## src/rtl/sap_pkg.sv

```systemverilog
// SAP-1 controller shared definitions: opcodes, FSM state encoding and
// control-word bit positions. Optional macro SAP_CTRL_JMP_EN adds the
// pc_load control bit used by the JMP instruction.
package sap_pkg;

    localparam logic [3:0] OP_LDA = 4'h0;
    localparam logic [3:0] OP_ADD = 4'h1;
    localparam logic [3:0] OP_SUB = 4'h2;
    localparam logic [3:0] OP_JMP = 4'h7;
    localparam logic [3:0] OP_OUT = 4'hE;
    localparam logic [3:0] OP_HLT = 4'hF;

    typedef enum logic [2:0] {
        S_IDLE   = 3'd0,
        S_T1     = 3'd1,
        S_T2     = 3'd2,
        S_T3     = 3'd3,
        S_T4     = 3'd4,
        S_T5     = 3'd5,
        S_T6     = 3'd6,
        S_HALTED = 3'd7
    } state_t;

    // Control word bits are active-high internally; the top inverts the
    // active-low strobes at the ports.
    localparam int CW_PC_INC   = 0;
    localparam int CW_PC_OUT   = 1;
    localparam int CW_MAR_LOAD = 2;
    localparam int CW_RAM_OUT  = 3;
    localparam int CW_IR_LOAD  = 4;
    localparam int CW_IR_OUT   = 5;
    localparam int CW_ACC_LOAD = 6;
    localparam int CW_ACC_OUT  = 7;
    localparam int CW_B_LOAD   = 8;
    localparam int CW_ALU_SUB  = 9;
    localparam int CW_ALU_OUT  = 10;
    localparam int CW_OUT_LOAD = 11;
`ifdef SAP_CTRL_JMP_EN
    localparam int CW_PC_LOAD  = 12;
    localparam int CW_W        = 13;
`else
    localparam int CW_W        = 12;
`endif

endpackage

```

## src/rtl/sap_ctrl_decode.sv

```systemverilog
// Combinational microcode decode: (T-state, latched opcode) -> control word.
// Optional macro SAP_CTRL_JMP_EN enables the JMP (4'h7) microcode.
module sap_ctrl_decode
    import sap_pkg::*;
(
    input  logic [2:0]      state,
    input  logic [3:0]      opcode,
    output logic [CW_W-1:0] cw
);

    state_t st;
    assign st = state_t'(state);

    // Fetch steps are opcode-independent; execute steps depend on the opcode.
    always_comb begin
        cw = '0;
        case (st)
            S_T1: begin
                cw[CW_PC_OUT]   = 1'b1;
                cw[CW_MAR_LOAD] = 1'b1;
            end
            S_T2: begin
                cw[CW_PC_INC]   = 1'b1;
            end
            S_T3: begin
                cw[CW_RAM_OUT]  = 1'b1;
                cw[CW_IR_LOAD]  = 1'b1;
            end
            S_T4: begin
                case (opcode)
                    OP_LDA, OP_ADD, OP_SUB: begin
                        cw[CW_IR_OUT]   = 1'b1;
                        cw[CW_MAR_LOAD] = 1'b1;
                    end
                    OP_OUT: begin
                        cw[CW_ACC_OUT]  = 1'b1;
                        cw[CW_OUT_LOAD] = 1'b1;
                    end
`ifdef SAP_CTRL_JMP_EN
                    OP_JMP: begin
                        cw[CW_IR_OUT]   = 1'b1;
                        cw[CW_PC_LOAD]  = 1'b1;
                    end
`endif
                    default: ;
                endcase
            end
            S_T5: begin
                case (opcode)
                    OP_LDA: begin
                        cw[CW_RAM_OUT]  = 1'b1;
                        cw[CW_ACC_LOAD] = 1'b1;
                    end
                    OP_ADD: begin
                        cw[CW_RAM_OUT]  = 1'b1;
                        cw[CW_B_LOAD]   = 1'b1;
                    end
                    OP_SUB: begin
                        cw[CW_RAM_OUT]  = 1'b1;
                        cw[CW_B_LOAD]   = 1'b1;
                        cw[CW_ALU_SUB]  = 1'b1;
                    end
                    default: ;
                endcase
            end
            S_T6: begin
                case (opcode)
                    OP_ADD: begin
                        cw[CW_ALU_OUT]  = 1'b1;
                        cw[CW_ACC_LOAD] = 1'b1;
                    end
                    OP_SUB: begin
                        cw[CW_ALU_OUT]  = 1'b1;
                        cw[CW_ACC_LOAD] = 1'b1;
                        cw[CW_ALU_SUB]  = 1'b1;
                    end
                    default: ;
                endcase
            end
            default: ;
        endcase
    end

endmodule

```

## src/rtl/sap_controller.sv

```systemverilog
// SAP-1 ring-counter controller: IDLE/T1..T6/HALTED FSM plus opcode latch.
// All outputs decode from registered state and registered opcode only.
// Optional macro SAP_CTRL_JMP_EN adds pc_load_bar and the JMP instruction.
module sap_controller
    import sap_pkg::*;
#(
    parameter bit AUTO_RUN = 1'b0
) (
    input  logic       clk,
    input  logic       rst,
    input  logic       run,
    input  logic [3:0] instruction_in,
    output logic       pc_inc,
    output logic       pc_out_bar,
    output logic       mar_load_bar,
    output logic       ram_out_bar,
    output logic       ir_load_bar,
    output logic       ir_out_bar,
    output logic       acc_load_bar,
    output logic       acc_out_bar,
    output logic       b_load_bar,
    output logic       alu_sub,
    output logic       alu_out_bar,
    output logic       out_load_bar,
`ifdef SAP_CTRL_JMP_EN
    output logic       pc_load_bar,
`endif
    output logic [5:0] t_state,
    output logic       halted
);

    state_t          state_q;
    logic [3:0]      opcode_q;
    logic [CW_W-1:0] cw;
    logic            run_eff;

    assign run_eff = AUTO_RUN | run;

    // Step the ring counter; run only matters in IDLE and at the end of T6.
    always_ff @(posedge clk) begin
        if (rst) begin
            state_q  <= S_IDLE;
            opcode_q <= 4'h0;
        end else begin
            case (state_q)
                S_IDLE:   state_q <= run_eff ? S_T1 : S_IDLE;
                S_T1:     state_q <= S_T2;
                S_T2:     state_q <= S_T3;
                S_T3: begin
                    state_q  <= S_T4;
                    opcode_q <= instruction_in;
                end
                S_T4:     state_q <= (opcode_q == OP_HLT) ? S_HALTED : S_T5;
                S_T5:     state_q <= S_T6;
                S_T6:     state_q <= run_eff ? S_T1 : S_IDLE;
                S_HALTED: state_q <= S_HALTED;
                default:  state_q <= S_IDLE;
            endcase
        end
    end

    sap_ctrl_decode u_decode (
        .state  (state_q),
        .opcode (opcode_q),
        .cw     (cw)
    );

    assign pc_inc       =  cw[CW_PC_INC];
    assign pc_out_bar   = ~cw[CW_PC_OUT];
    assign mar_load_bar = ~cw[CW_MAR_LOAD];
    assign ram_out_bar  = ~cw[CW_RAM_OUT];
    assign ir_load_bar  = ~cw[CW_IR_LOAD];
    assign ir_out_bar   = ~cw[CW_IR_OUT];
    assign acc_load_bar = ~cw[CW_ACC_LOAD];
    assign acc_out_bar  = ~cw[CW_ACC_OUT];
    assign b_load_bar   = ~cw[CW_B_LOAD];
    assign alu_sub      =  cw[CW_ALU_SUB];
    assign alu_out_bar  = ~cw[CW_ALU_OUT];
    assign out_load_bar = ~cw[CW_OUT_LOAD];
`ifdef SAP_CTRL_JMP_EN
    assign pc_load_bar  = ~cw[CW_PC_LOAD];
`endif

    assign halted = (state_q == S_HALTED);

    // One-hot T-state indicator, zero outside T1..T6.
    always_comb begin
        t_state = 6'b000000;
        case (state_q)
            S_T1:    t_state = 6'b000001;
            S_T2:    t_state = 6'b000010;
            S_T3:    t_state = 6'b000100;
            S_T4:    t_state = 6'b001000;
            S_T5:    t_state = 6'b010000;
            S_T6:    t_state = 6'b100000;
            default: t_state = 6'b000000;
        endcase
    end

endmodule

```

## config.mk

```make
export PLATFORM = asap7
export DESIGN_NAME = sap_controller
export DESIGN_NICKNAME = d
export VERILOG_FILES = /design/src/rtl/sap_pkg.sv /design/src/rtl/sap_ctrl_decode.sv /design/src/rtl/sap_controller.sv
export SDC_FILE = /design/constraint.sdc
export NUM_CORES = 1
export LEC_CHECK = 0
export BUFFER_PORTS_ARGS = -buffer_cell BUFx2_ASAP7_75t_R
export CAP_MARGIN = 20
export CELL_PAD_IN_SITES_DETAIL_PLACEMENT = 1
export CELL_PAD_IN_SITES_GLOBAL_PLACEMENT = 2
export CORE_ASPECT_RATIO = 1.5
export CORE_MARGIN = 1
export CORE_UTILIZATION = 29
export CORNER = WC
export CTS_CLUSTER_DIAMETER = 25
export CTS_CLUSTER_SIZE = 40
export DETAILED_ROUTE_END_ITERATION = 16
export GPL_ROUTABILITY_DRIVEN = 0
export MAX_ROUTING_LAYER = M5
export PLACE_DENSITY = 0.77
export SYNTH_ARGS = -nofsm -noshare
export SYNTH_HDL_FRONTEND = slang
export SYNTH_HIERARCHICAL = 1
export SYNTH_MINIMUM_KEEP_SIZE = 0
export SYNTH_SLANG_ARGS = --single-unit
```

## constraint.sdc

```tcl
# times in ps, capacitances in fF
create_clock -name clk -period 442 [get_ports clk]
set_input_delay 0 -clock clk [delete_from_list [all_inputs] [get_ports clk]]
set_output_delay 0 -clock clk [all_outputs]
set_load 1 [all_outputs]
```

==> results.toml, run 1 <==
[sta]
fin_crit_ps = 381
fin_tns_setup_ps = 0
max-slew-margin-rel_pct = 53.7
hold_violations = 0
fmax_mhz = 2620
slew_viol_final = 0
skew_ps = 2.67
setup_viol = 0
rsz0062_at_grt = "false"
period_share_pct = 86.2
worst_pin_slew_ps = 148

[power_and_ir_drop]
swShare_pct = 34.1
vdd.ir_drop.worst_mv = 0.901
powerDensity_nw_per_um2 = 4740
p_switching_uw = 19.7
seq_power_share_pct = 33.1
p_int_uw = 37.9
power_frac_clock_pct = 21.3
p_comb_share_pct = 45.6
leakage_nw = 158

[critical_path]
critPathKind = "register to output pin"
crit_arrival_ps = 381
worst_setup_path_end_kind = "output pin"
crit_path_max_fanout = 12
crit_path_start_kind = "register"
cp.required_ps = 442

[cts]
clock_sinks = 7
clock_path_buffers = 2
clk_pin_slew_ps = 22
postCtsSetupBuffers = 0
cts_resized = 0
insertion_delay_ps = 54
holdBufCountCts = 0
cts-buffers-inserted = 3
h-tree-depth = 1
cts_tree = "done"
root_buffer = "BUFx2"

[global_route]
grt_start_max_net_pins = 13
grt_pass1_wl_um = 332
grt_pass1_vias = 782
gr-total-overflow = 0
track_usage_pct = 5.51

[drt]
final_antenna_net_count = 0
wl_um = 194
vias_per_cell = 4.60
drcViolationCount = 0
vias = 750
avgRoutedWirePerCell_um = 1.19
dr.pass1.iters = 2
drt-initial-drc-count = 6

[logic_synthesis]
syn-cell-area_um2 = 9.83
seq_area_frac_synth_pct = 20.8
yosysTopAreaCellShare_pct = 20.8
ys_types = 29
synth-seq-cells = 7
yosys_warnings = 33
synth.area.top_cells = "DFFHQNx1, INVx1, AND3x1"
syn_nets = 98
synth_area_per_cell_um2 = 0.108
yosys.area.top_type = "DFFHQNx1"
syn_inst = 91

[die]
num_rows = 26
dieHeight_um = 9.13
start_util_pct = 29.8
design.core.area_um2 = 33.0
die-area_um2 = 61.6
fp.dieW_um = 6.75
io_pins = 26

[placement]
io_buffers = 25
dpl.hpwl_um = 170
place_area_um2 = 11.9

[final_layout]
layout-drive-gt1-share_pct = 54.1
fin_area_um2 = 12.2
n_antenna_cell = 0
synthToLayoutAreaGrowth_pct = 23.9
fillCellCount = 246
nets = 119

[hold_path]
min_path_type = "input port to register"

[run]
maxCapViolCount = 0

[status]
status = "complete, no violations"
## power by group through the flow
stage	Sequential, mW	Clock, mW	Combinational (mW)
floorplan	0.0185	0	0.0261
global placement	0.0196	0	0.0264
detailed placement	0.0196	0	0.0267
CTS	0.0192	0.0126	0.0268
global route	0.0193	0.0132	0.0280
finish	0.0191	0.0123	0.0263
## per-layer routing
metal	wire, um	share of wire (%)	vias up	global-route usage (%)
M1	-	-	320	-
M2	69	36	380	7.95
M3	104	54	33	9.04
M4	12	6.2	17	1.50
M5	7	3.6	0	1.97
M6	0	0	0	-
M7	0	0	-	-
## registers in the layout (all words and copies together), names as in the netlist
register	cells
state_q	3
opcode_q	4
## cell usage in the layout (no fill, tap or decap), drive strengths merged
master,count
OR3,3
BUF,31
OA21,2
DFFHQN,7
NOR2,4
XNOR2,1
AO21,1
AND3,12
INV,25
NAND2,1
AND4,2
OA211,5
OR5,1
AND2,4
XOR2,2
AO22,1
AOI21,1
AND5,2
OR2,5
AOI211,1
## logic make-up after synthesis
family	count (synthesis)	share of synthesized area, %
DFF	7	20.8
AOI/OAI and AO/OA	11	13.2
buffers and inverters	36	27.2
xor gates and xnor gates	3	5.04
and+or+nand+nor	34	33.8
## critical path, cell delays in order, from the launching register on
cell and delay [ps]:
DFFHQNx1 138, INVx8 33, INVx1 34, AND3x2 50, OR2x6 32, INVx1 10
BUFx2 28
## cells in the mapped netlist
library cell and n:
OA211x2 5, INVx1 21, NAND2x1 1, AND3x2 2
AND5x1 2, AO21x1 1, OR2x6 1, OR3x2 1
OR5x2 1, AND3x1 10, BUFx12f 1, AND4x2 2
XOR2x1 1, BUFx2 4, NOR2x1 3, INVx8 1
XOR2x2 1, OR2x2 4, AOI211x1 1, AND2x2 4
INVx2 3, AO22x1 1, BUFx6f 6, XNOR2x2 1
OR3x1 2, OA21x2 2, DFFHQNx1 7, AOI21x1 1
NOR2x2 1
## final timing paths
| path | cells after the start | slack [ps] | start | endpoint |
|---|---|---|---|---|
| hold / removal | 3 | 2 | rst | state_q[0] |
| setup reg to reg | 4 | 100 | state_q[2] | opcode_q[0] |
| setup / recovery | 6 | 61 | state_q[2] | mar_load_bar |
| hold reg to reg | 2 | 135 | opcode_q[2] | opcode_q[2] |
## through the flow
stage,setup slack [ps],power [mW],utilization (%),instances,hold WS [ps]
global route,42.7,0.0605,36.9,163,7.19
CTS,57.5,0.0585,36.9,163,4.48
detailed placement,104,0.0464,36.0,159,66.3
finish,60.9,0.0577,36.9,163,2.44
global placement,109,0.0459,36.0,159,64.9
floorplan,122,0.0446,-,91,32.3
## final cells by class
cell class	count	area, um2	area share (%)
flip-flops and latches	7	2.04	16.8
clock buffers	4	0.292	2.40
repair buffers	27	1.97	16.2
multi-input cells	48	5.12	42.0
well taps	52	1.52	12.5
inverters	25	1.24	10.2
Power figures use the tool's default switching activity.
==> run 2: changes to the inputs <==
- ABC_AREA: default -> 1
- SYNTH_HIERARCHICAL: 1 -> default
- SYNTH_MINIMUM_KEEP_SIZE: 0 -> default
==> run 2 against run 1 <==
  * Final area fell by 2.6%
  * Setup slack improved by 12 ps
  * Fmax rose by 3.1%
  * Critical path type unchanged
==> results.toml, run 2 <==
[final_layout]
instances_no_fill = 146
largest_register = "opcode_q"
regArea_um2 = 2.04
fillCellCount = 198
mostFrequentLayoutCells = "BUFx2, AOI21x1, DFFHQNx1"
largest_register_ffs = 4
final_common_cell = "BUFx2"
layout-drive-gt1-share_pct = 61.2
top_regs = "opcode_q x4, state_q x3"
multi_input_area_um2 = 5.03
synthToLayoutAreaGrowth_pct = 40.9
n_antenna_cell = 0
nets = 106

[logic_synthesis]
yosys_warnings = 1
syn-cell-area_um2 = 8.41
ys_types = 24
yosys.area_share.xor_xnor_pct = 1.91
seq_area_frac_synth_pct = 24.3
synth-seq-cells = 7
synth_simple_gate_area_share_pct = 36.2
synth_area_per_cell_um2 = 0.124
synthTopCellsByCount = "AOI21x1, DFFHQNx1, INVx1, NAND2x1, OA21x2"
synth_flop_cell = "DFFHQNx1"
syn_inst = 68
synth_comb_area_leader = "simple AND/OR/NAND/NOR gates"
synth.area.top_cells = "DFFHQNx1, AOI21x1, NAND2x1"
ys_async_sr_fraction_pct = 0
syn_nets = 75
synth_adder_area_share_pct = 0
yosysTopAreaCellShare_pct = 24.3
yosys.area.top_type = "DFFHQNx1"
synth_compound_area_share_pct = 21.7

[power_and_ir_drop]
vdd.ir_drop.worst_mv = 0.851
leakage_nw = 156
powerDensity_nw_per_um2 = 3900

[sta]
hold_violations = 0
period_share_pct = 83.6
skew_ps = 3.21
setup_viol = 0
fmax_mhz = 2710
max-slew-margin-rel_pct = 50.3
rsz0062_at_grt = "false"
slew_viol_final = 0
fin_tns_setup_ps = 0
fin_crit_ps = 370
worst_pin_slew_ps = 159

[global_route]
gr-total-overflow = 0
grt_start_max_net_pins = 12
track_usage_pct = 5.32
grt_pass1_vias = 692
grt_pass1_wl_um = 295

[cts]
holdBufCountCts = 6
h-tree-depth = 1
clock_sinks = 7
clk_pin_slew_ps = 23
cts-buffers-inserted = 3
root_buffer = "BUFx2"
insertion_delay_ps = 54
clock_path_buffers = 2
postCtsSetupBuffers = 0
cts_resized = 0
cts_tree = "done"

[critical_path]
crit_arrival_ps = 370
cp.required_ps = 442
crit_path_max_fanout = 8
cp_slowest_cell = "DFFHQNx1"
max_stage_delay_ps = 143
crit_path_start_kind = "register"
critPathKind = "register to output pin"
worst_setup_path_end_kind = "output pin"
crit_chain = "NOR2x2, NAND2x2, NOR2x1, AOI21x1, BUFx2"

[drt]
dr.pass1.iters = 2
drt-initial-drc-count = 2
final_antenna_net_count = 0
avgRoutedWirePerCell_um = 1.12
wl_um = 163
vias_per_cell = 4.29
drcViolationCount = 0
vias = 626

[die]
num_rows = 24
die-area_um2 = 55.0
fp.dieW_um = 6.40
start_util_pct = 30.1
io_pins = 26
dieHeight_um = 8.60
design.core.area_um2 = 28.0

[placement]
io_buffers = 25
dpl.hpwl_um = 148
place_inst = 136

[run]
maxCapViolCount = 0

[hold_path]
min_path_type = "input port to register"

[status]
status = "complete, no violations"
-- run 2: worst paths after layout --
kind / slack [ps] / cells after the start / start / to
max: 72 / 5 / state_q[2] / acc_load_bar
min: 5 / 4 / instruction_in[1] / opcode_q[1]
max reg2reg: 145 / 3 / state_q[2] / opcode_q[1]
min reg2reg: 96 / 1 / opcode_q[1] / opcode_q[1]
-- run 2: area by class of cell --
cell class,count,share of cell area [%]
clock buffer,4,2.46
inverter,14,7.01
multi-input combinational,42,42.4
sequential,7,17.2
tap,48,11.8
timing repair buffer,31,19.1
-- run 2: per-layer routing --
metal	GRT usage (%)	vias to the layer above	routed length [um]
M3	8.66	28	85
M1	-	266	-
M7	-	-	0
M2	6.97	314	55
M6	-	0	0
M5	2.32	0	12
M4	1.90	18	9
-- run 2: stage by stage --
step                power [mW]  utilization, %  cell area [um2]  hold WS [ps]  setup slack [ps]
floorplan               0.0309               -             8.41          9.28               164
global placement        0.0339            39.7             11.1          37.4               138
detailed placement      0.0340            39.7             11.1          38.0               132
CTS                     0.0468            42.3             11.9          4.93              67.8
global route            0.0483            42.3             11.9          3.72              54.5
finish                  0.0462            42.3             11.9          5.11              72.4
-- run 2: cell families (layout without fill, tap and decap cells) --
group                  after synthesis  count (layout)
AO/OA/AOI/OAI                       16              16
XOR/XNOR                             1               1
buffers and inverters               19              49
flip-flops                           7               7
AND/OR/NAND/NOR                     25              25
-- run 2: worst max-delay path: cells and delay by family (launching register included) --
family / cells / cell delay (ps)
flip-flops: 1 / 143
buffers and inverters: 1 / 31
AND/OR/NAND/NOR: 3 / 122
AO/OA/AOI/OAI: 1 / 20
-- run 2: report_power, final --
group / internal (mW) / switching [mW]
logic: 0.00741 / 0.00730
clock network: 0.00708 / 0.00530
registers: 0.0166 / 0.00241
==> run 3: changes to the inputs <==
- CORE_UTILIZATION: 29 -> 26
- PLACE_DENSITY: 0.77 -> 0.73
- clock period: 442 -> 310 ps (I/O delays scaled with it)
==> run 3 against run 2 <==
  * Largest cell class unchanged
  * Final area increased by 19%
  * The flow now finishes with violations (negative setup slack)
  * Setup slack got worse by 85 ps
  * Sequential cell count unchanged
  * Largest power group is now combinational cells
  * Combinational power rose by 95%
==> results.toml, run 3 (synthesis gave the netlist of run 2 again) <==
[die]
start_util_pct = 27.2
num_rows = 25
die-area_um2 = 59.6
dieHeight_um = 8.97
design.core.area_um2 = 31.0
fp.dieW_um = 6.64
io_pins = 26

[global_route]
gr-total-overflow = 0
grt_pass1_vias = 747
grt_start_max_net_pins = 8
track_usage_pct = 5.01
grt_pass1_wl_um = 293

[critical_path]
crit_arrival_ps = 323
crit_path_max_fanout = 4
critPathBufInv = 3
cp_top_family = "flip-flops"
crit_path_start_kind = "register"
cp.required_ps = 310
r2r_start = "state_q[1]"
rrSetupSlack_ps = 10
reg2regPathDepth = 6
rr_endpoint = "opcode_q[0]"
critPathKind = "register to output pin"
worst_setup_path_end_kind = "output pin"
max_stage_delay_ps = 105
crit_chain = "BUFx6f, OR3x1, INVx3, AOI21x1, BUFx3"
cp_slowest_cell = "DFFHQNx2"

[hold_path]
min_path_type = "input port to register"
min_from = "instruction_in[1]"
hold_depth = 4
min_to = "opcode_q[1]"

[sta]
skew_ps = 2.67
setup_slack_ps = -12.7
worst_pin_slew_ps = 66.1
timing.hold.ws_ps = 5.83
hold_violations = 0
period_share_pct = 104
fmax_mhz = 3100
setup_viol = 6
fin_crit_ps = 323
slew_viol_final = 0
rsz0062_at_grt = "true"
max-slew-margin-rel_pct = 79.3

[drt]
drcViolationCount = 0
final_antenna_net_count = 0
drt-initial-drc-count = 2
wl_m2_um = 52
avgRoutedWirePerCell_um = 1.02
dr.pass1.iters = 2
wl_um = 171
vias_per_cell = 4.10
wl_m4_um = 15
vias = 688
wl_m3_um = 94
highest_layer = "M5"

[final_layout]
layout-drive-gt1-share_pct = 72.0
largest_register = "opcode_q"
nets = 126
instances_no_fill = 168
top_regs = "opcode_q x4, state_q x3"
mostFrequentLayoutCells = "BUFx2, BUFx3, AOI21x1"
largest_register_ffs = 4
n_antenna_cell = 0
fillCellCount = 224
fin_util_pct = 45.4
final_common_cell = "BUFx2"
synthToLayoutAreaGrowth_pct = 67.2

[cts]
clock_sinks = 7
insertion_delay_ps = 53
cts-buffers-inserted = 3
cts_tree = "done"
clk_pin_slew_ps = 22
h-tree-depth = 1
clock_path_buffers = 2
root_buffer = "BUFx2"

[run]
maxCapViolCount = 0

[placement]
dpl.hpwl_um = 144
io_buffers = 25
place_inst = 139

[power_and_ir_drop]
vdd.ir_drop.worst_mv = 1.09
leakage_nw = 212
powerDensity_nw_per_um2 = 5120

[status]
violations = "negative setup slack"
status = "finished, violations left"
-- run 3: area by class of cell --
cell class / count / area, um2 / area share (%)
multi-input combinational: 42 / 5.26 / 37.4
timing repair buffer: 51 / 4.16 / 29.5
sequential: 7 / 2.07 / 14.7
tap: 50 / 1.46 / 10.4
inverter: 14 / 0.831 / 5.91
clock buffer: 4 / 0.292 / 2.07
-- run 3: tightest hold or removal path: stages --
cell and delay, ps:
BUFx2 23, BUFx2 28, OAI21x1 17, AOI21x1 11
-- run 3: where the power goes --
part | switching [mW] | leakage [nW] | total [mW] | internal [mW]
logic | 0.0135 | 189 | 0.0290 | 0.0154
clock network | 0.00704 | 3.77 | 0.0171 | 0.0101
registers | 0.00207 | 19.5 | 0.0260 | 0.0239
total | 0.0226 | 212 | 0.0721 | 0.0493
-- run 3: worst max path at each step --
stage               start      endpoint  slack, ps  depth (start not counted)
6_report       state_q[1]  acc_load_bar        -13                          5
4_1_cts        state_q[1]  acc_load_bar        -19                          5
3_5_place_dp   state_q[0]   opcode_q[1]         18                          4
2_1_floorplan  state_q[1]  out_load_bar         32                          5
3_3_place_gp   state_q[0]  acc_load_bar         21                          5
5_1_grt        state_q[1]  acc_load_bar        -25                          5
-- run 3: timing repair --
action	CTS	global route
pin swaps	6	3
endpoints found under the hold margin	6	0
gates resized for setup	13	6
setup endpoints to repair	13	14
setup buffers	14	4
hold buffers	7	0
-- run 3: per-layer routing --
metal | vias up | global-route usage (%)
M3 | 28 | 8.93
M6 | 0 | -
M5 | 0 | 2.16
M4 | 12 | 1.60
M1 | 306 | -
M2 | 342 | 5.86
M7 | - | -
-- run 3: metrics by stage --
stage	area (um2)	setup slack [ps]	TNS, ps	power (mW)
after floorplan	8.41	31.7	0	0.0440
after global placement	11.3	20.6	0	0.0485
after detailed placement	11.3	18.1	0	0.0486
after CTS	13.6	-18.8	-64.3	0.0713
after global routing	14.1	-24.8	-135	0.0748
final	14.1	-12.7	-38.0	0.0721
